This design was run with a modified .lib file in place of the original IHP SG13G2 PDK's. Gate delays, capacitances and power were changed (see the excerpt below), so these are not the results of the original IHP SG13G2. The PDK's .lef, .gds and wire RC files are unchanged.

File: config.mk
export PLATFORM = ihp-sg13g2
export DESIGN_NAME = alu_issue_stage
export DESIGN_NICKNAME = d
export VERILOG_FILES = /design/src/rtl/alu_pkg.sv /design/src/rtl/alu_op_decoder.sv /design/src/rtl/alu_issue_stage.sv
export SDC_FILE = /design/constraint.sdc
export NUM_CORES = 1
export LEC_CHECK = 0
export ABC_CLOCK_PERIOD_IN_PS = 4700
export BUFFER_PORTS_ARGS = -buffer_cell sg13g2_buf_2
export CORE_ASPECT_RATIO = 1.2
export CORE_UTILIZATION = 45
export CTS_BUF_LIST = sg13g2_buf_16
export DETAILED_ROUTE_END_ITERATION = 6
export LIB_FILES = /design/modified/sg13g2_stdcell_typ_1p20V_25C.lib
export PLACE_DENSITY = 0.75
export SYNTH_ARGS = -nofsm -noshare
export SYNTH_HDL_FRONTEND = slang
export SYNTH_HIERARCHICAL = 1
export SYNTH_SLANG_ARGS = --single-unit
File: constraint.sdc
create_clock -name clk -period 4.7 [get_ports clk]
set_clock_uncertainty 0.1 [all_clocks]
set_input_delay 0.47 -clock clk [delete_from_list [all_inputs] [get_ports clk]]
set_output_delay 0.47 -clock clk [all_outputs]
set_load 0.02 [all_outputs]
File: src/rtl/alu_pkg.sv
// alu_pkg: shared widths, RV32I encodings and one-hot ALU op indices for the issue stage
package alu_pkg;
    localparam int XLEN = 32;
    localparam logic [6:0] OPC_OP     = 7'b0110011;
    localparam logic [6:0] OPC_OP_IMM = 7'b0010011;
    localparam logic [2:0] F3_ADD = 3'b000;
    localparam logic [2:0] F3_XOR = 3'b100;
    localparam logic [2:0] F3_OR  = 3'b110;
    localparam logic [2:0] F3_AND = 3'b111;
    localparam logic [6:0] F7_BASE = 7'b0000000;
    localparam logic [6:0] F7_ALT  = 7'b0100000;
    localparam int ALU_ADD = 0;
    localparam int ALU_SUB = 1;
    localparam int ALU_XOR = 2;
    localparam int ALU_OR  = 3;
    localparam int ALU_AND = 4;
    typedef logic [4:0] alu_op_t;
endpackage

File: src/rtl/alu_op_decoder.sv
// alu_op_decoder: maps an RV32I word onto a one-hot ALU op, its I-immediate and legality
module alu_op_decoder import alu_pkg::*; #(
    parameter int XLEN = alu_pkg::XLEN
) (
    input  logic [31:0]     instr,
    output alu_op_t         op,
    output logic [XLEN-1:0] imm,
    output logic            use_imm,
    output logic            illegal,
    output logic            wb_en
);
    logic is_op, is_imm, base_op, arith;
    logic [2:0] f3;
    assign f3      = instr[14:12];
    assign is_op   = instr[6:0] == OPC_OP;
    assign is_imm  = instr[6:0] == OPC_OP_IMM;
    assign base_op = is_op && instr[31:25] == F7_BASE;
    assign arith   = base_op || is_imm;
    // funct3/funct7 terms are mutually exclusive, so at most one bit can ever be set
    assign op[ALU_ADD] = arith && f3 == F3_ADD;
    assign op[ALU_SUB] = is_op && instr[31:25] == F7_ALT && f3 == F3_ADD;
    assign op[ALU_XOR] = arith && f3 == F3_XOR;
    assign op[ALU_OR]  = arith && f3 == F3_OR;
    assign op[ALU_AND] = arith && f3 == F3_AND;
    assign imm     = {{(XLEN-12){instr[31]}}, instr[31:20]};
    assign use_imm = is_imm;
    assign illegal = ~|op;
    assign wb_en   = !illegal && instr[11:7] != 5'd0;
endmodule

File: src/rtl/alu_issue_stage.sv
// alu_issue_stage: registered decode-to-execute stage with valid/ready handshake (optional forwarding: ALU_ISSUE_FWD_EN)
module alu_issue_stage import alu_pkg::*; #(
    parameter int XLEN       = alu_pkg::XLEN,
    parameter int REG_ADDR_W = 5
) (
    input  logic                  clk,
    input  logic                  rst_n,
    input  logic                  in_valid,
    output logic                  in_ready,
    input  logic [31:0]           in_instr,
    input  logic [XLEN-1:0]       in_rs1_val,
    input  logic [XLEN-1:0]       in_rs2_val,
    input  logic                  flush,
`ifdef ALU_ISSUE_FWD_EN
    input  logic                  fwd_valid,
    input  logic [REG_ADDR_W-1:0] fwd_rd,
    input  logic [XLEN-1:0]       fwd_data,
`endif
    output logic                  out_valid,
    input  logic                  out_ready,
    output alu_op_t               out_op,
    output logic [XLEN-1:0]       out_arg1,
    output logic [XLEN-1:0]       out_arg2,
    output logic [REG_ADDR_W-1:0] out_rd,
    output logic                  out_wb_en,
    output logic                  out_illegal
);
    alu_op_t         dec_op;
    logic [XLEN-1:0] dec_imm, src1, src2;
    logic            dec_use_imm, dec_illegal, dec_wb_en, accept;
    alu_op_decoder #(.XLEN(XLEN)) u_dec (
        .instr   (in_instr),
        .op      (dec_op),
        .imm     (dec_imm),
        .use_imm (dec_use_imm),
        .illegal (dec_illegal),
        .wb_en   (dec_wb_en)
    );
`ifdef ALU_ISSUE_FWD_EN
    logic fwd_hit1, fwd_hit2;
    assign fwd_hit1 = fwd_valid && fwd_rd != '0 && fwd_rd == in_instr[19:15];
    assign fwd_hit2 = fwd_valid && fwd_rd != '0 && fwd_rd == in_instr[24:20];
    assign src1 = fwd_hit1 ? fwd_data : in_rs1_val;
    assign src2 = fwd_hit2 ? fwd_data : in_rs2_val;
`else
    assign src1 = in_rs1_val;
    assign src2 = in_rs2_val;
`endif
    assign in_ready = !out_valid || out_ready;
    assign accept   = in_valid && in_ready && !flush;
    // Flush wins; otherwise refill on accept (also when draining) or empty once consumed
    always_ff @(posedge clk or negedge rst_n) begin
        if (!rst_n) begin
            out_valid   <= 1'b0;
            out_op      <= '0;
            out_arg1    <= '0;
            out_arg2    <= '0;
            out_rd      <= '0;
            out_wb_en   <= 1'b0;
            out_illegal <= 1'b0;
        end else if (flush) begin
            out_valid <= 1'b0;
        end else if (accept) begin
            out_valid   <= 1'b1;
            out_op      <= dec_op;
            out_arg1    <= dec_illegal ? '0 : src1;
            out_arg2    <= dec_illegal ? '0 : dec_use_imm ? dec_imm : src2;
            out_rd      <= in_instr[11:7];
            out_wb_en   <= dec_wb_en;
            out_illegal <= dec_illegal;
        end else if (out_ready) begin
            out_valid <= 1'b0;
        end
    end
endmodule

File: ihp-sg13g2_excerpts/config.mk
# Some lines of ihp-sg13g2/config.mk
# The design's config.mk overrides what is set with ?=.
export DONT_USE_CELLS += \
sg13g2_lgcp_1 \
sg13g2_sighold \
sg13g2_slgcp_1 \
sg13g2_dfrbp_2
export MIN_ROUTING_LAYER    ?= Metal2
export MAX_ROUTING_LAYER    ?= Metal5
File: ihp-sg13g2_excerpts/tech.lef
# Some lines of ihp-sg13g2/lef/sg13g2_tech.lef
LAYER Metal2
  TYPE ROUTING ;
  DIRECTION VERTICAL ;
  PITCH 0.48 ;
  WIDTH 0.20 ;
END Metal2
LAYER Metal3
  TYPE ROUTING ;
  DIRECTION HORIZONTAL ;
  PITCH 0.42 ;
  WIDTH 0.20 ;
END Metal3
LAYER Metal4
  TYPE ROUTING ;
  DIRECTION VERTICAL ;
  PITCH 0.48 ;
  WIDTH 0.20 ;
END Metal4
LAYER Metal5
  TYPE ROUTING ;
  DIRECTION HORIZONTAL ;
  PITCH 0.42 ;
  WIDTH 0.20 ;
END Metal5
# Some lines of ihp-sg13g2/lef/sg13g2_stdcell.lef
SITE CoreSite
  CLASS CORE ;
  SIZE 0.48 BY 3.78 ;
END CoreSite
File: ihp-sg13g2_excerpts/setRC.tcl
# Some lines of ihp-sg13g2/setRC.tcl
# Resistance in kohm and capacitance in pF, per um of wire. Final timing uses extracted values instead.
set_layer_rc -layer Metal2 -resistance 2.53519E-03 -capacitance 1.69121E-04
set_layer_rc -layer Metal3 -resistance 1.54329E-03 -capacitance 1.82832E-04
set_layer_rc -layer Metal4 -resistance 6.31424E-04 -capacitance 1.66454E-04
set_layer_rc -layer Metal5 -resistance 6.84051E-04 -capacitance 8.57431E-05
set_wire_rc -signal -resistance 2.07259E-03 -capacitance 1.73072E-04
set_wire_rc -clock -resistance 2.48603E-03 -capacitance 1.44812E-04
File: ihp-sg13g2_excerpts/modified/cells.lib
/* modified .lib (not the original values) */
/* An excerpt, not the whole library; the values are the modified ones that the flow read. Cells:
   for some kinds of gate, the type with the most instances after synthesis of run 1. Some cells of
   the worst setup path after synthesis of run 1 are included. Delay tables are given for some arcs
   of that path, cut to the rows and columns near its slews and loads. Where several tables fit an
   arc's edges, the slowest sets its delay; tables that set no delay on this path are left out.
   Further tables are examples, with their first few index points only. Other cells, attributes and
   tables are omitted. */
/* /design/modified/sg13g2_stdcell_typ_1p20V_25C.lib (modified) */
library (sg13g2_stdcell_typ_1p20V_25C) {
  delay_model : table_lookup;
  capacitive_load_unit (1,pf);
  leakage_power_unit : "1pW";
  time_unit : "1ns";
  voltage_unit : "1V";
  nom_voltage : 1.2;
  power_lut_template (POWER_7x7ds1) {
    variable_1 : input_transition_time;
    variable_2 : total_output_net_capacitance;
  }
  lu_table_template (TIMING_DELAY_7x7ds1) {
    variable_1 : input_net_transition;
    variable_2 : total_output_net_capacitance;
  }
  power_lut_template (passive_POWER_7x1ds1) {
    variable_1 : input_transition_time;
  }
  cell (sg13g2_a21o_1) {
    area : 12.7008;
    pin (X) {
      direction : "output";
      function : "((A1*A2)+B1)";
      timing () {
        related_pin : "A2";
        timing_sense : positive_unate;
        timing_type : combinational;
        when : "!B1";
        cell_rise (TIMING_DELAY_7x7ds1) {
          index_1 ("0.0186, 0.0966, 0.174");
          index_2 ("0.001, 0.0234");
          values ( \
            "0.142281, 0.260867", \
            "0.19809, 0.317389", \
            "0.238847, 0.359985" \
          );
        }
      }
    }
    pin (A1) {
      direction : "input";
      capacitance : 0.00263605;
      rise_capacitance : 0.00262868;
      fall_capacitance : 0.00264343;
    }
    pin (A2) {
      direction : "input";
      capacitance : 0.00272312;
      rise_capacitance : 0.00276585;
      fall_capacitance : 0.00268038;
    }
    pin (B1) {
      direction : "input";
      capacitance : 0.00255268;
      rise_capacitance : 0.00261508;
      fall_capacitance : 0.00249029;
    }
  }
  cell (sg13g2_a21oi_1) {
    area : 9.072;
    cell_leakage_power : 80.1339;
    pin (Y) {
      direction : "output";
      function : "!((A1*A2)+B1)";
    }
    pin (A1) {
      direction : "input";
      capacitance : 0.0029235;
      rise_capacitance : 0.00289634;
      fall_capacitance : 0.00295066;
    }
    pin (A2) {
      direction : "input";
      capacitance : 0.00295801;
      rise_capacitance : 0.00300295;
      fall_capacitance : 0.00291307;
    }
    pin (B1) {
      direction : "input";
      capacitance : 0.00279194;
      rise_capacitance : 0.00286034;
      fall_capacitance : 0.00272356;
    }
  }
  cell (sg13g2_and3_1) {
    area : 12.7008;
    cell_leakage_power : 168.661;
    pin (X) {
      direction : "output";
      function : "(A*B*C)";
      timing () {
        related_pin : "A";
        timing_sense : positive_unate;
        timing_type : combinational;
        cell_rise (TIMING_DELAY_7x7ds1) {
          index_1 ("0.0186, 0.0966");
          index_2 ("0.001, 0.0234, 0.039");
          values ( \
            "0.0907994, 0.167163, 0.211566", \
            "0.122917, 0.199796, 0.24449" \
          );
        }
      }
    }
    pin (A) {
      direction : "input";
      capacitance : 0.00327108;
      rise_capacitance : 0.00326189;
      fall_capacitance : 0.00328025;
    }
    pin (B) {
      direction : "input";
      capacitance : 0.00324359;
      rise_capacitance : 0.00329792;
      fall_capacitance : 0.00318925;
    }
    pin (C) {
      direction : "input";
      capacitance : 0.003254;
      rise_capacitance : 0.00332383;
      fall_capacitance : 0.00318417;
    }
  }
  cell (sg13g2_buf_1) {
    area : 7.2576;
    cell_leakage_power : 79.4282;
    pin (X) {
      direction : "output";
      function : "A";
      timing () {
        related_pin : "A";
        timing_sense : positive_unate;
        timing_type : combinational;
        cell_fall (TIMING_DELAY_7x7ds1) {
          index_1 ("0.0186, 0.0966, 0.174");
          index_2 ("0.001, 0.0234, 0.039");
          values ( \
            "0.0822093, 0.16831, 0.222727", \
            "0.133351, 0.221732, 0.276253", \
            "0.164457, 0.255004, 0.309694" \
          );
        }
      }
    }
    pin (A) {
      direction : "input";
      capacitance : 0.00294241;
      rise_capacitance : 0.00298055;
      fall_capacitance : 0.00290427;
    }
  }
  cell (sg13g2_buf_2) {
    area : 9.072;
    pin (X) {
      direction : "output";
      function : "A";
      timing () {
        related_pin : "A";
        timing_sense : positive_unate;
        timing_type : combinational;
        cell_fall (TIMING_DELAY_7x7ds1) {
          index_1 ("0.0966, 0.174, 0.3294, 0.6408");
          index_2 ("0.001, 0.0468");
          values ( \
            "0.151833, 0.249832", \
            "0.189044, 0.290015", \
            "0.241541, 0.349935", \
            "0.312576, 0.434544" \
          );
        }
      }
    }
    pin (A) {
      direction : "input";
      capacitance : 0.00340504;
      rise_capacitance : 0.0034619;
      fall_capacitance : 0.00334818;
    }
  }
  cell (sg13g2_dfrbpq_1) {
    area : 48.9888;
    cell_leakage_power : 306.31;
    pin (Q) {
      direction : "output";
      function : "IQ";
      timing () {
        related_pin : "CLK";
        timing_sense : non_unate;
        timing_type : rising_edge;
        cell_rise (TIMING_DELAY_7x7ds1) {
          index_1 ("0.0186, 0.0966");
          index_2 ("0.001, 0.0234, 0.039");
          values ( \
            "0.261041, 0.369999, 0.442336", \
            "0.323785, 0.433702, 0.506234" \
          );
        }
      }
    }
    pin (CLK) {
      direction : "input";
      capacitance : 0.00340671;
      rise_capacitance : 0.0036523;
      fall_capacitance : 0.00312018;
      internal_power () {
        rise_power (passive_POWER_7x1ds1) {
          index_1 ("0.0186, 0.0966");
          values ( \
            "0.00961072, 0.00927463" \
          );
        }
      }
    }
    pin (D) {
      direction : "input";
      capacitance : 0.00174613;
      rise_capacitance : 0.00173372;
      fall_capacitance : 0.00175856;
    }
    pin (RESET_B) {
      direction : "input";
      capacitance : 0.00625659;
      rise_capacitance : 0.00626881;
      fall_capacitance : 0.00624641;
    }
    ff (IQ,IQN) {
      clear : "RESET_B'";
      clocked_on : "CLK";
      next_state : "D";
    }
  }
  cell (sg13g2_inv_1) {
    area : 5.4432;
    cell_leakage_power : 52.2927;
    pin (Y) {
      direction : "output";
      function : "!(A)";
      timing () {
        related_pin : "A";
        timing_sense : negative_unate;
        timing_type : combinational;
        cell_rise (TIMING_DELAY_7x7ds1) {
          index_1 ("0.0186, 0.0966");
          index_2 ("0.001, 0.0234, 0.039");
          values ( \
            "0.0271454, 0.112064, 0.169141", \
            "0.0525801, 0.16814, 0.227491" \
          );
        }
      }
    }
    pin (A) {
      direction : "input";
      capacitance : 0.00263805;
      rise_capacitance : 0.00268566;
      fall_capacitance : 0.00259045;
    }
  }
  cell (sg13g2_mux2_1) {
    area : 18.144;
    cell_leakage_power : 199.535;
    pin (X) {
      direction : "output";
      function : "(!S*A0)+(S*A1)";
      timing () {
        related_pin : "A1";
        timing_sense : positive_unate;
        timing_type : combinational;
        cell_rise (TIMING_DELAY_7x7ds1) {
          index_1 ("0.0186, 0.0966, 0.174");
          index_2 ("0.001, 0.0234");
          values ( \
            "0.123542, 0.245794", \
            "0.17849, 0.303474", \
            "0.215331, 0.344534" \
          );
        }
      }
      internal_power () {
        related_pin : "S";
        rise_power (POWER_7x7ds1) {
          index_1 ("0.0186, 0.0966");
          index_2 ("0.001, 0.0234");
          values ( \
            "0.0115275, 0.0120109", \
            "0.0114115, 0.0118703" \
          );
        }
      }
    }
    pin (A0) {
      direction : "input";
      capacitance : 0.00350349;
      rise_capacitance : 0.00355699;
      fall_capacitance : 0.00344998;
    }
    pin (A1) {
      direction : "input";
      capacitance : 0.00363461;
      rise_capacitance : 0.00368789;
      fall_capacitance : 0.00358132;
    }
    pin (S) {
      direction : "input";
      capacitance : 0.00636339;
      rise_capacitance : 0.0064217;
      fall_capacitance : 0.00630508;
    }
  }
  cell (sg13g2_nand2_1) {
    area : 7.2576;
    cell_leakage_power : 78.8082;
    pin (Y) {
      direction : "output";
      function : "!(A*B)";
    }
    pin (A) {
      direction : "input";
      capacitance : 0.00349198;
      rise_capacitance : 0.00354244;
      fall_capacitance : 0.00344151;
    }
    pin (B) {
      direction : "input";
      capacitance : 0.00360353;
      rise_capacitance : 0.0037462;
      fall_capacitance : 0.00346084;
    }
  }
  cell (sg13g2_nand4_1) {
    area : 10.8864;
    pin (Y) {
      direction : "output";
      function : "!(A*B*C*D)";
      timing () {
        related_pin : "D";
        timing_sense : negative_unate;
        timing_type : combinational;
        cell_fall (TIMING_DELAY_7x7ds1) {
          index_1 ("0.0186, 0.0966");
          index_2 ("0.001, 0.0234");
          values ( \
            "0.0995476, 0.313068", \
            "0.130553, 0.347982" \
          );
        }
      }
    }
    pin (A) {
      direction : "input";
      capacitance : 0.00347395;
      rise_capacitance : 0.00351199;
      fall_capacitance : 0.00343589;
    }
    pin (B) {
      direction : "input";
      capacitance : 0.00364251;
      rise_capacitance : 0.00375945;
      fall_capacitance : 0.00352556;
    }
    pin (C) {
      direction : "input";
      capacitance : 0.00366517;
      rise_capacitance : 0.00379749;
      fall_capacitance : 0.00353286;
    }
    pin (D) {
      direction : "input";
      capacitance : 0.0036292;
      rise_capacitance : 0.00377674;
      fall_capacitance : 0.00348168;
    }
  }
  cell (sg13g2_nor2b_1) {
    area : 9.072;
    cell_leakage_power : 114.627;
    pin (Y) {
      direction : "output";
      function : "!(A+!B_N)";
      internal_power () {
        related_pin : "B_N";
        rise_power (POWER_7x7ds1) {
          index_1 ("0.0186, 0.0966, 0.174");
          index_2 ("0.001, 0.0234");
          values ( \
            "0.00615583, 0.00639181", \
            "0.00601527, 0.00631732", \
            "0.00596822, 0.00624565" \
          );
        }
      }
    }
    pin (A) {
      direction : "input";
      capacitance : 0.00295271;
      rise_capacitance : 0.00302735;
      fall_capacitance : 0.00287808;
    }
    pin (B_N) {
      direction : "input";
      capacitance : 0.00228859;
      rise_capacitance : 0.00231909;
      fall_capacitance : 0.0022581;
    }
  }
  cell (sg13g2_nor4_2) {
    area : 21.7728;
    pin (Y) {
      direction : "output";
      function : "!(A+B+C+D)";
      timing () {
        related_pin : "A";
        timing_sense : negative_unate;
        timing_type : combinational;
        cell_rise (TIMING_DELAY_7x7ds1) {
          index_1 ("0.0186, 0.0966, 0.174");
          index_2 ("0.001, 0.0468");
          values ( \
            "0.110092, 0.382253", \
            "0.135293, 0.407999", \
            "0.151781, 0.427337" \
          );
        }
      }
    }
    pin (A) {
      direction : "input";
      capacitance : 0.00581647;
      rise_capacitance : 0.00574927;
      fall_capacitance : 0.00588365;
    }
    pin (B) {
      direction : "input";
      capacitance : 0.00577433;
      rise_capacitance : 0.00575681;
      fall_capacitance : 0.00579185;
    }
    pin (C) {
      direction : "input";
      capacitance : 0.00572878;
      rise_capacitance : 0.00575715;
      fall_capacitance : 0.00570041;
    }
    pin (D) {
      direction : "input";
      capacitance : 0.00558931;
      rise_capacitance : 0.00577587;
      fall_capacitance : 0.00540275;
    }
  }
  cell (sg13g2_o21ai_1) {
    area : 9.072;
    cell_leakage_power : 122.841;
    pin (Y) {
      direction : "output";
      function : "!((A1+A2)*B1)";
      timing () {
        related_pin : "A1";
        timing_sense : negative_unate;
        timing_type : combinational;
        cell_rise (TIMING_DELAY_7x7ds1) {
          index_1 ("0.0186, 0.0966");
          index_2 ("0.001, 0.0234, 0.039");
          values ( \
            "0.078873, 0.26388, 0.390561", \
            "0.112511, 0.302118, 0.429133" \
          );
        }
      }
    }
    pin (A1) {
      direction : "input";
      capacitance : 0.00343898;
      rise_capacitance : 0.00353346;
      fall_capacitance : 0.0033445;
    }
    pin (A2) {
      direction : "input";
      capacitance : 0.00340741;
      rise_capacitance : 0.00359809;
      fall_capacitance : 0.00321673;
    }
    pin (B1) {
      direction : "input";
      capacitance : 0.00327382;
      rise_capacitance : 0.00336561;
      fall_capacitance : 0.00318203;
    }
  }
}
Results with the modified .lib:
# Cells and area after synthesis of run 1, for the excerpt's cell types
[synth_cell_usage] cell_type="dfrbpq_1" count=77 area_um2=3772.1
[synth_cell_usage] cell_type="mux2_1" count=76 area_um2=1378.9
[synth_cell_usage] cell_type="buf_1" count=38 area_um2=275.8
[synth_cell_usage] cell_type="nor2b_1" count=37 area_um2=335.7
[synth_cell_usage] cell_type="a21oi_1" count=34 area_um2=308.4
[synth_cell_usage] cell_type="nand2_1" count=33 area_um2=239.5
[synth_cell_usage] cell_type="buf_2" count=7 area_um2=63.5
[synth_cell_usage] cell_type="inv_1" count=4 area_um2=21.8
[synth_cell_usage] cell_type="and3_1" count=3 area_um2=38.1
[synth_cell_usage] cell_type="nand4_1" count=3 area_um2=32.7
[synth_cell_usage] cell_type="nor4_2" count=1 area_um2=21.8
[synth_cell_usage] cell_type="a21o_1" count=1 area_um2=12.7
[synth_cell_usage] cell_type="o21ai_1" count=1 area_um2=9.1
[synth_cell_usage] cell_type="types not in the excerpt (13)" count=54 area_um2=753.0
[synth_cell_usage] cell_type="total" count=369 area_um2=7263.0

# Cell delays on the worst setup path before layout of run 1
# Ideal clock, no wire load.
[synth_path_start] path_type="in2reg" input_arrival_ns=0.4700
[synth_arcs] cell_type="nor4_2" pins="A->Y" edge_in_out="fall->rise" input_transition_ns=0.0000 fanout=3 load_cap_pF=0.0098 arc_delay_ns=0.1562
[synth_arcs] cell_type="a21o_1" pins="A2->X" edge_in_out="rise->rise" input_transition_ns=0.1412 fanout=1 load_cap_pF=0.0038 arc_delay_ns=0.2365
[synth_arcs] cell_type="nand4_1" pins="D->Y" edge_in_out="rise->fall" input_transition_ns=0.0560 fanout=3 load_cap_pF=0.0116 arc_delay_ns=0.2162
[synth_arcs] cell_type="buf_2" pins="A->X" edge_in_out="fall->fall" input_transition_ns=0.1973 fanout=10 load_cap_pF=0.0281 arc_delay_ns=0.2574
[synth_arcs] cell_type="buf_1" pins="A->X" edge_in_out="fall->fall" input_transition_ns=0.0933 fanout=10 load_cap_pF=0.0272 arc_delay_ns=0.2329
[synth_arcs] cell_type="a21oi_1" pins="B1->Y" edge_in_out="fall->rise" input_transition_ns=0.1431 fanout=1 load_cap_pF=0.0037 arc_delay_ns=0.1674
[synth_arcs] cell_type="mux2_1" pins="A1->X" edge_in_out="rise->rise" input_transition_ns=0.1308 fanout=1 load_cap_pF=0.0017 arc_delay_ns=0.1989
[synth_path_end] t_arrival_ns=1.9356 required_ns=4.3884 slack_ns=2.4528

Results with the modified .lib:
==> metrics, run 1 <==
Initial Util=around 46%; Placed Cells=~540; residual DRC count=0; Die Width=around 150 um; initial antenna violation count=0; GRT Overall Usage=7.69%; Total Power=between 0.0015 and 0.002 W; CP required=4790 ps; clock tree from TritonCTS=built; Hold Vio Cnt, Final=0; mux contribution to synthesized area=a little under a fifth; final slew viol count=0; CTS Buffer Depth=2; Warnings, synthesis=4; Leak=316 nW; worst min path class=input port to register; Setup CP Type=input port to register; Hold Crit Start=flush; post-layout min period=2510 ps; post-CTS setup repair buffer count=0; cell area after layout=9320 sq um; CTS root buffer=buf_16; final WL=15100 um; Slew headroom=between 80% and 90%; Die Span Y=174 um; n_diodes=0; XOR/XNOR share of the synthesized area=0%; mapped cell area=between 7000 and 8000 sq um; sequential element share of the synthesized area=51.9%; CP Data Arrival Time=2600 ps; tap cells=0; endpoints failing setup=0; via density per instance=5.54; Mapped Cells=369; Compound-Gate Fraction of Synth Area=around 4.7%; Worst setup SP type=input port; Layout Nets=between 600 and 700; routed via count=3078; Synth top area share=51.9%; Post-Syn Area per Cell=19.7 sq um; reg2reg end=out_arg2[1]; Hold Path Depth=2; GRT overflow=0; Register-to-Register Path Depth=5; reg-to-reg critical path startpoint=out_valid; clk slew on worst S/H paths=40 ps; max-fanout violation count=1; ranking of synthesized cells by area=dfrbpq_1 52%, mux2_1 19%, nor2b_1 4.6%; remaining antenna violation count=0; CP max FO=8; worst vdd ir=4.15 mV; hold_buf cts=0; Worst Max-Slew Pin Slew=428 ps; WL/cell=27.1 um; Yosys cell types=26; vias in the first global route=3387; post-synthesis simple-gate area fraction=14.9%; drt pass-1 iters=4; I/O pin cnt=179; first-pass GRT wire length=22600 um; combinational family with the most area after synthesis=multiplexers; CORE AREA=15700 sq um; Worst Hold Path EP=out_valid; most frequent cells in the layout=176 x buf_2, 77 x dfrbpq_1, 76 x mux2_1; Max Clk Rate=398 MHz; CTS Buf Count=17; Clock Latency Late Sink=390 ps; net count after synthesis=470; RSZ-0062 raised after global routing=false; Clock Sinks=77; #FFs+latches synth=77; commonest non-fill, non-tap cell in the layout=buf_2; crit end category=register; failing checks=fanout limit; Power Dens Cells=approximately 200 nW/um^2; final cell utilization of the core=59.2%; pin count of the biggest net entering global routing=17; Tcrit/Tclk final=53.5%; H-tree depth=4; post-CTS sizing=0; setup TNS=0 ps; DP Area=8530 sq um; number of port buffers=173; Finished Layout Cells=556; share of layout cells above drive strength 1=35.6%; reg2reg setup slack=approximately 2500 ps; detailed router's first-iteration violation count=approximately 140; HPWL Detailed=12600 um; Site Rows=36; maximum capacitance violations=0; routability cong.=0.547; die area=roughly 26000 sq um; area grow syn2layout=28.3%; Synth area leader=dfrbpq_1; status=finished, violations left
[logic make-up after synthesis]
family                 Yosys count
and+or+nand+nor                120
DFF                             77
muxes                           76
buffers and inverters           59
AOI/OAI and AO/OA               37
[worst max-delay path, stage by stage]
cell and delay [ps]:
buf_2 90, nor2_1 110, nand4_1 200, nor2_1 290
buf_1 320, buf_1 290, buf_1 320, nand2_1 130
a21oi_1 160, mux2_1 210
[report_power, final]
part           switching, W  internal [W]
clock              0.000249      0.000675
sequential       0.00000338      0.000776
combinational     0.0000474     0.0000720
total              0.000299       0.00152
[flip-flops by register name, summed over array words and instances, names as in the netlist]
signal	flops
out_arg1	32
out_arg2	32
out_illegal	1
out_op	5
out_rd	5
out_valid	1
out_wb_en	1
[per-stage QoR]
| step | setup WS (ps) | hold slack, ps |
|---|---|---|
| 2_1_floorplan | 2450 | 464 |
| 3_3_place_gp | 1830 | 418 |
| 3_5_place_dp | 1780 | 437 |
| 4_1_cts | 2190 | 155 |
| 5_1_grt | 2000 | 171 |
| 6_report | 2190 | 178 |
[layout make-up]
cell class                      instances  area, sq um
Fill cell                             827         6430
Sequential cell                        77         3770
Multi-Input combinational cell        233         2800
Timing Repair Buffer                  222         1930
Clock buffer                           17          771
Inverter                                4         21.8
Clock inverter                          3         16.3
[cell usage after synthesis]
cell type,instances
a21o_1,1
a21oi_1,34
a21oi_2,1
and2_2,1
and3_1,3
and4_1,2
and4_2,1
buf_1,38
buf_16,5
buf_2,7
buf_4,2
buf_8,3
dfrbpq_1,77
inv_1,4
mux2_1,76
nand2_1,33
nand2b_1,32
nand2b_2,1
nand3_1,1
nand4_1,3
nor2_1,3
nor2b_1,37
nor3_1,1
nor4_1,1
nor4_2,1
o21ai_1,1
[worst max path at each step]
stage,from,to,slack [ps],depth (start not counted)
2_1_floorplan,in_instr[28],out_arg2[10],2450,7
3_3_place_gp,in_instr[0],out_arg2[25],1830,10
3_5_place_dp,in_instr[3],out_arg2[24],1780,10
4_1_cts,in_instr[3],out_arg2[27],2190,10
5_1_grt,in_instr[3],out_arg2[27],2000,10
6_report,in_instr[3],out_arg2[27],2190,10
[layer usage]
metal / share of wire, % / vias to the layer above / wire, um / track usage (%)
Metal4: 1.4 / 0 / 208 / 0.100
Metal3: 46 / 41 / 6930 / 12.6
Metal5: 0 / - / 0 / 0
Metal2: 53 / 1390 / 7930 / 18.5
Metal1: - / 1647 / - / -
Note: power is estimated with default switching activity, not from simulation.
==> inputs of run 2 (changes only) <==
Settings changed: ABC_AREA set to 1, ABC_CLOCK_PERIOD_IN_PS 4700 to 2160, PLACE_DENSITY 0.75 to 0.77.
Clock period 4.7 ns to 2.16 ns, I/O delays scaled along.
Results with the modified .lib:
==> run 2 against run 1 <==
The flow still finishes with violations (fanout limit). Worst hold slack lost 160 ps. Non-clock buffer count grew 25. Critical path depth shrank 2. Global-route usage grew 1.0 points. Area after synthesis grew 2.9%. Sequential power grew 120%. First-iteration DRC count grew 4.9%. Synthesized cell count grew 45%. Largest power group unchanged. Final cell count grew 34%. Routed wire length grew 13%. Flip-flop and latch count is the same. Die area grew 2.3%.
==> metrics, run 2 <==
#FFs+latches synth=77; area of the multi-input gates=2580 sq um; Post-synth top cells=174 x nand2_1, 80 x inv_1, 77 x dfrbpq_1, 76 x o21ai_1, 35 x buf_1; crit end category=register; max-fanout violation count=1; CP max FO=8; reg2reg setup slack=260 ps; Synth area leader=dfrbpq_1; most frequent cell after synthesis=nand2_1; Hold Path Depth=4; Layout Nets=844; RSZ-0062 raised after global routing=false; failing checks=fanout limit; routed via count=3757; final slew viol count=0; GRT overflow=0; area grow syn2layout=32.7%; Fillers=approximately 850; Hold Crit Start=flush; CP required=2220 ps; Hold Vio Cnt, Final=0; HPWL Detailed=13900 um; status=finished, violations left; Synth top area share=50.5%; Mapped Cells=535; sequential element share of the synthesized area=50.5%; clk slew on worst S/H paths=40 ps; I/O pin cnt=179; pin count of the biggest net entering global routing=17; Yosys cell types=20; maximum capacitance violations=0; detailed router's first-iteration violation count=150; Reg area=3770 sq um; final WL=17000 um; Clock Sinks=77; Worst Hold Path EP=out_valid; residual DRC count=0; Die Span Y=176 um; Worst Max-Slew Pin Slew=419 ps; Leak=302 nW; first-pass GRT wire length=26400 um; share of layout cells above drive strength 1=31.9%; die area=26900 sq um; Die Width=~150 um; initial antenna violation count=0; CTS Buffer Depth=2; ranking of synthesized cells by area=dfrbpq_1 50%, nand2_1 17%, o21ai_1 9.2%; setup TNS=0 ps; reg2reg end=out_arg1[21]; Slew headroom=83.3%; n_diodes=0; Register-to-Register Path Depth=8; Setup CP Type=register to register; reg-to-reg critical path startpoint=out_valid; Power Dens Cells=399 nW/um^2; H-tree depth=4; CTS Buf Count=17; worst vdd ir=8.89 mV; WL/cell=22.8 um; Placed Cells=719; Warnings, synthesis=4; Top Registers=out_arg1 (32), out_arg2 (32); Finished Layout Cells=between 700 and 800; CTS root buffer=buf_16; endpoints failing setup=0; clock tree from TritonCTS=built; post-layout min period=1900 ps; Post-Syn Area per Cell=14.0 sq um; Clock Latency Late Sink=390 ps; Initial Util=46.9%; number of port buffers=173; net count after synthesis=636; via density per instance=5.05; drt pass-1 iters=4; GRT Overall Usage=around 8.7%; Tcrit/Tclk final=87.8%; mapped cell area=7480 sq um; Worst setup SP type=register; CORE AREA=15900 sq um; commonest non-fill, non-tap cell in the layout=buf_2; remaining antenna violation count=0; Max Clk Rate=527 MHz; Site Rows=36; Primary FF master, synth=dfrbpq_1; CP Data Arrival Time=a little under 2000 ps; worst min path class=input port to register; routability cong.=0.574; vias in the first global route=between 3000 and 4000; post-CTS setup repair buffer count=0; most frequent cells in the layout=183 x buf_2, 174 x nand2_1, 83 x inv_1; tap cells=0
-- run 2: cell type report --
cell class                 count  area share (%)
sequential                    77            38.0
clock buffer                  17            7.77
clock inverter                 3           0.165
multi-input combinational    313            26.0
inverter                      87            5.01
timing repair buffer         247            23.0
-- run 2: worst max-delay path, cell delays in order (launching register included) --
cell	delay (ps)
dfrbpq_1	350
inv_2	70
nor2_2	70
nor2_2	230
buf_8	230
buf_2	210
buf_1	250
nand2_1	100
o21ai_1	70
-- run 2: how the worst max path moves through the flow --
stage,start,endpoint,depth (start not counted)
finish,out_valid,out_arg1[21],8
global placement,in_instr[31],out_arg2[8],13
CTS,out_valid,out_arg1[2],8
detailed placement,flush,out_arg1[1],9
global route,out_valid,out_arg1[21],8
floorplan,in_instr[25],out_arg2[10],12
-- run 2: cells by family (layout without fill, tap and decap cells) --
family          count (synthesis)  in the layout  share of synthesized area, %
simple gates                  237            237                          25.3
flops                          77             77                          50.5
compound gates                 76             76                          9.22
buf+inv                       145            354                          15.0
-- run 2: metrics by stage --
step / hold slack (ps) / area (sq um) / util [%] / worst slack [ps] / total power [W]
after floorplan: 260 / 7480 / - / 493 / 0.00184
after CTS: 1.31 / 9910 / 62.2 / 19.3 / 0.00399
final: 13.3 / 9920 / 62.2 / 264 / 0.00396
after global placement: 345 / 9030 / 56.7 / 161 / 0.00196
after global routing: 2.32 / 9920 / 62.2 / 134 / 0.00407
after detailed placement: 355 / 9040 / 56.7 / 58.7 / 0.00196
-- run 2: report_power, final --
group / total [W] / switching, W / internal (W)
registers: 0.00169 / 0.00000674 / 0.00169
logic: 0.000255 / 0.000117 / 0.000139
clock network: 0.00201 / 0.000543 / 0.00147
-- run 2: what timing repair did --
item,CTS,global route
setup endpoints to repair,0,7
resized for setup,0,4
hold buffers,5,0
endpoints found under the hold margin,5,0
-- run 2: per-layer routing --
metal   share of wire, %  global-route usage, %  up-vias  routed length, um
Metal5                 0                      0        -                  0
Metal4               1.5                      0        0                250
Metal3                45                   13.6       61               7570
Metal2                54                   22.3     1640               9140
Metal1                 -                      -     2056                  -
==> inputs of run 3 (changes only) <==
Settings changed: PLACE_DENSITY 0.77 to 0.83, SYNTH_HIERARCHICAL 1 to unset.
Results with the modified .lib:
==> run 3 against run 2 <==
The flow still finishes with violations (fanout limit). Maximum frequency fell by 8.8%. Worst hold slack improved by 52 ps. Power up 1.5%. Final area rose by 5.0%. Global-route usage rose by 0.061 points. Synthesized cell count grew 4.5%. Largest power group unchanged. Routed wire length rose by 2.6%. Critical path type is now input port to register. Sequential share of layout area fell by 1.8 points. Area after synthesis grew 3.4%.
==> metrics, run 3 <==
status=finished, violations left; failing checks=fanout limit; Finished Layout Cells=793; net count after synthesis=660; Setup CP Type=input port to register; initial antenna violation count=0; Compound-Gate Fraction of Synth Area=0.704%; Critical Path Max Stage Delay=570 ps; die area=27600 sq um; Slowest cell on crit path=dlygate4sd3_1; Worst Hold Path EP=out_rd[0]; most frequent cells in the layout=187 x nor2b_1, 180 x buf_2, 78 x inv_1; CTS Buf Count=17; Worst Max-Slew Pin Slew=365 ps; Post-synth top cells=187 x nor2b_1, 77 x dfrbpq_1, 76 x nor2_1, 75 x inv_1, 71 x nand2_1; detailed router's first-iteration violation count=around 230; routed via count=3951; residual DRC count=0; combinational power share=7.5%; Post-Syn Area per Cell=about 14 sq um; Synth top area share=roughly 50%; Critical Path, Cell by Cell=dlygate4sd3_1 -> buf_2 -> nand2b_1 -> nand2b_2 -> buf_8 -> buf_2 -> buf_1 -> nor2_1 -> nor2b_1 -> nor2b_1 -> inv_1; Psw=0.000680 W; reg2reg end=out_arg2[17]; WL Metal3=7560 um; Metal2 WL=roughly 9400 um; H-tree depth=4; Hold Path Depth=2; tap cells=0; Die Width=155 um; most frequent cell after synthesis=nor2b_1; clock tree from TritonCTS=built; reg-to-reg critical path startpoint=out_valid; max-fanout violation count=1; share of layout cells above drive strength 1=between 20% and 30%; post-synthesis simple-gate area fraction=slightly below 40%; post-layout min period=2080 ps; Fillers=roughly 890; sequential element share of the synthesized area=between 40% and 50%; Yosys cell types=20; CP max FO=8; final cell utilization of the core=about 63%; mapped cell area=around 7700 sq um; GRT Overall Usage=8.75%; maximum capacitance violations=0; Primary FF master, synth=dfrbpq_1; clk slew on worst S/H paths=50 ps; Die Span Y=approximately 180 um; worst min path class=input port to register; mux contribution to synthesized area=under 10%; final WL=17400 um; reg2reg setup slack=340 ps; area grow syn2layout=34.7%; Leak=312 nW; setup TNS=0 ps; Clock Latency Late Sink=400 ps; Layout Nets=893; Register-to-Register Path Depth=9; CP bufs+invs=6; endpoints failing setup=0; Power Dens Cells=386 nW/um^2; combinational family with the most area after synthesis=simple AND/OR/NAND/NOR gates; Max Clk Rate=481 MHz; XOR/XNOR share of the synthesized area=0%; WL/cell=21.9 um; Warnings, synthesis=1; vias in the first global route=4118; routability cong.=0.586; CTS Buffer Depth=2; number of port buffers=~170; CORE AREA=roughly 17000 sq um; clock share of power=between 50% and 60%; post-CTS setup repair buffer count=0; Synth area leader=dfrbpq_1; Tcrit/Tclk final=a little over nine tenths; final slew viol count=0; Worst setup SP type=input port; Top Registers=out_arg1 (32), out_arg2 (32); remaining antenna violation count=0; worst vdd ir=16.6 mV; Hold Crit Start=in_instr[7]; I/O pin cnt=~180; GRT overflow=0; Sequential Power Share=42.2%; CP delay by family, top=buffers and inverters; ranking of synthesized cells by area=dfrbpq_1 49%, nor2b_1 22%, nor2_1 7.1%; via density per instance=4.98; Metal4 Wirelength=~400 um; Initial Util=46.4%; cell-internal power=0.00334 W; CP Data Arrival Time=2190 ps; first-pass GRT wire length=~27000 um; n_diodes=0; CTS root buffer=buf_16; Placed Cells=770; #FFs+latches synth=77; pin count of the biggest net entering global routing=17; Clock Sinks=77; Net Sw Frac=16.9%; commonest non-fill, non-tap cell in the layout=nor2b_1; CP required=2270 ps; Slew headroom=85.4%; Mapped Cells=559; RSZ-0062 raised after global routing=false; Hold Slack=65.1 ps; crit end category=register; Hold Vio Cnt, Final=0; drt pass-1 iters=5; Site Rows=37; HPWL Detailed=14500 um
run 3: changes by cell type after synthesis, sizes merged, moves of 6 or more:
cell / change
nor3: +12
nor2: +66
nor2b: +150
nand2: -108
o21ai: -74
mux2: +6
inv: -10
buf: -28
run 3: layout make-up:
type	count	area [sq um]	share of cell area, %
Timing Repair Buffer	244	2210	21.3
Multi-Input combinational cell	375	3220	30.9
Clock inverter	3	16.3	0.157
Sequential cell	77	3770	36.2
Clock buffer	17	771	7.41
Inverter	77	423	4.06
run 3: worst max-delay path by stage:
stage,cells past startpoint,slack [ps],to,startpoint
4_1_cts,11,20,out_arg2[27],flush
3_5_place_dp,16,7,out_arg2[21],in_instr[2]
5_1_grt,11,10,out_arg2[25],flush
2_1_floorplan,6,180,out_rd[1],out_valid
6_report,11,80,out_arg2[17],flush
3_3_place_gp,14,150,out_arg2[27],in_instr[2]
run 3: metal layers:
layer | track usage, % | up-vias | share of wire [%]
Metal1 | - | 2171 | -
Metal2 | 22.3 | 1705 | 54
Metal3 | 13.7 | 75 | 43
Metal4 | 0 | 0 | 2.3
Metal5 | 0 | - | 0
run 3: power groups by stage:
stage / logic [W] / registers [W] / clock network [W]
6_report: 0.000302 / 0.00170 / 0.00202
4_1_cts: 0.000299 / 0.00170 / 0.00205
2_1_floorplan: 0.000133 / 0.00173 / 0
3_3_place_gp: 0.000288 / 0.00172 / 0
3_5_place_dp: 0.000294 / 0.00172 / 0
5_1_grt: 0.000323 / 0.00170 / 0.00211
run 3: per-stage QoR:
step | total power, W | setup WS [ps] | area [sq um]
after floorplan | 0.00186 | 184 | 7730
after detailed placement | 0.00201 | 7.02 | 9550
after global routing | 0.00413 | 9.95 | 10400
after CTS | 0.00405 | 18.3 | 10400
after global placement | 0.00201 | 148 | 9550
final | 0.00402 | 79.8 | 10400
run 3: what timing repair did:
item / in CTS / in global routing
resized for setup: 0 / 4
endpoints found under the hold margin: 2 / 0
setup endpoints to repair: 0 / 14
hold buffers: 3 / 0
run 3: cells by family (layout without fill, tap and decap cells):
logic type,after synthesis,count (layout)
AND/OR/NAND/NOR,363,363
AO/OA/AOI/OAI,6,6
buffers and inverters,107,341
multiplexers,6,6
flip-flops,77,77
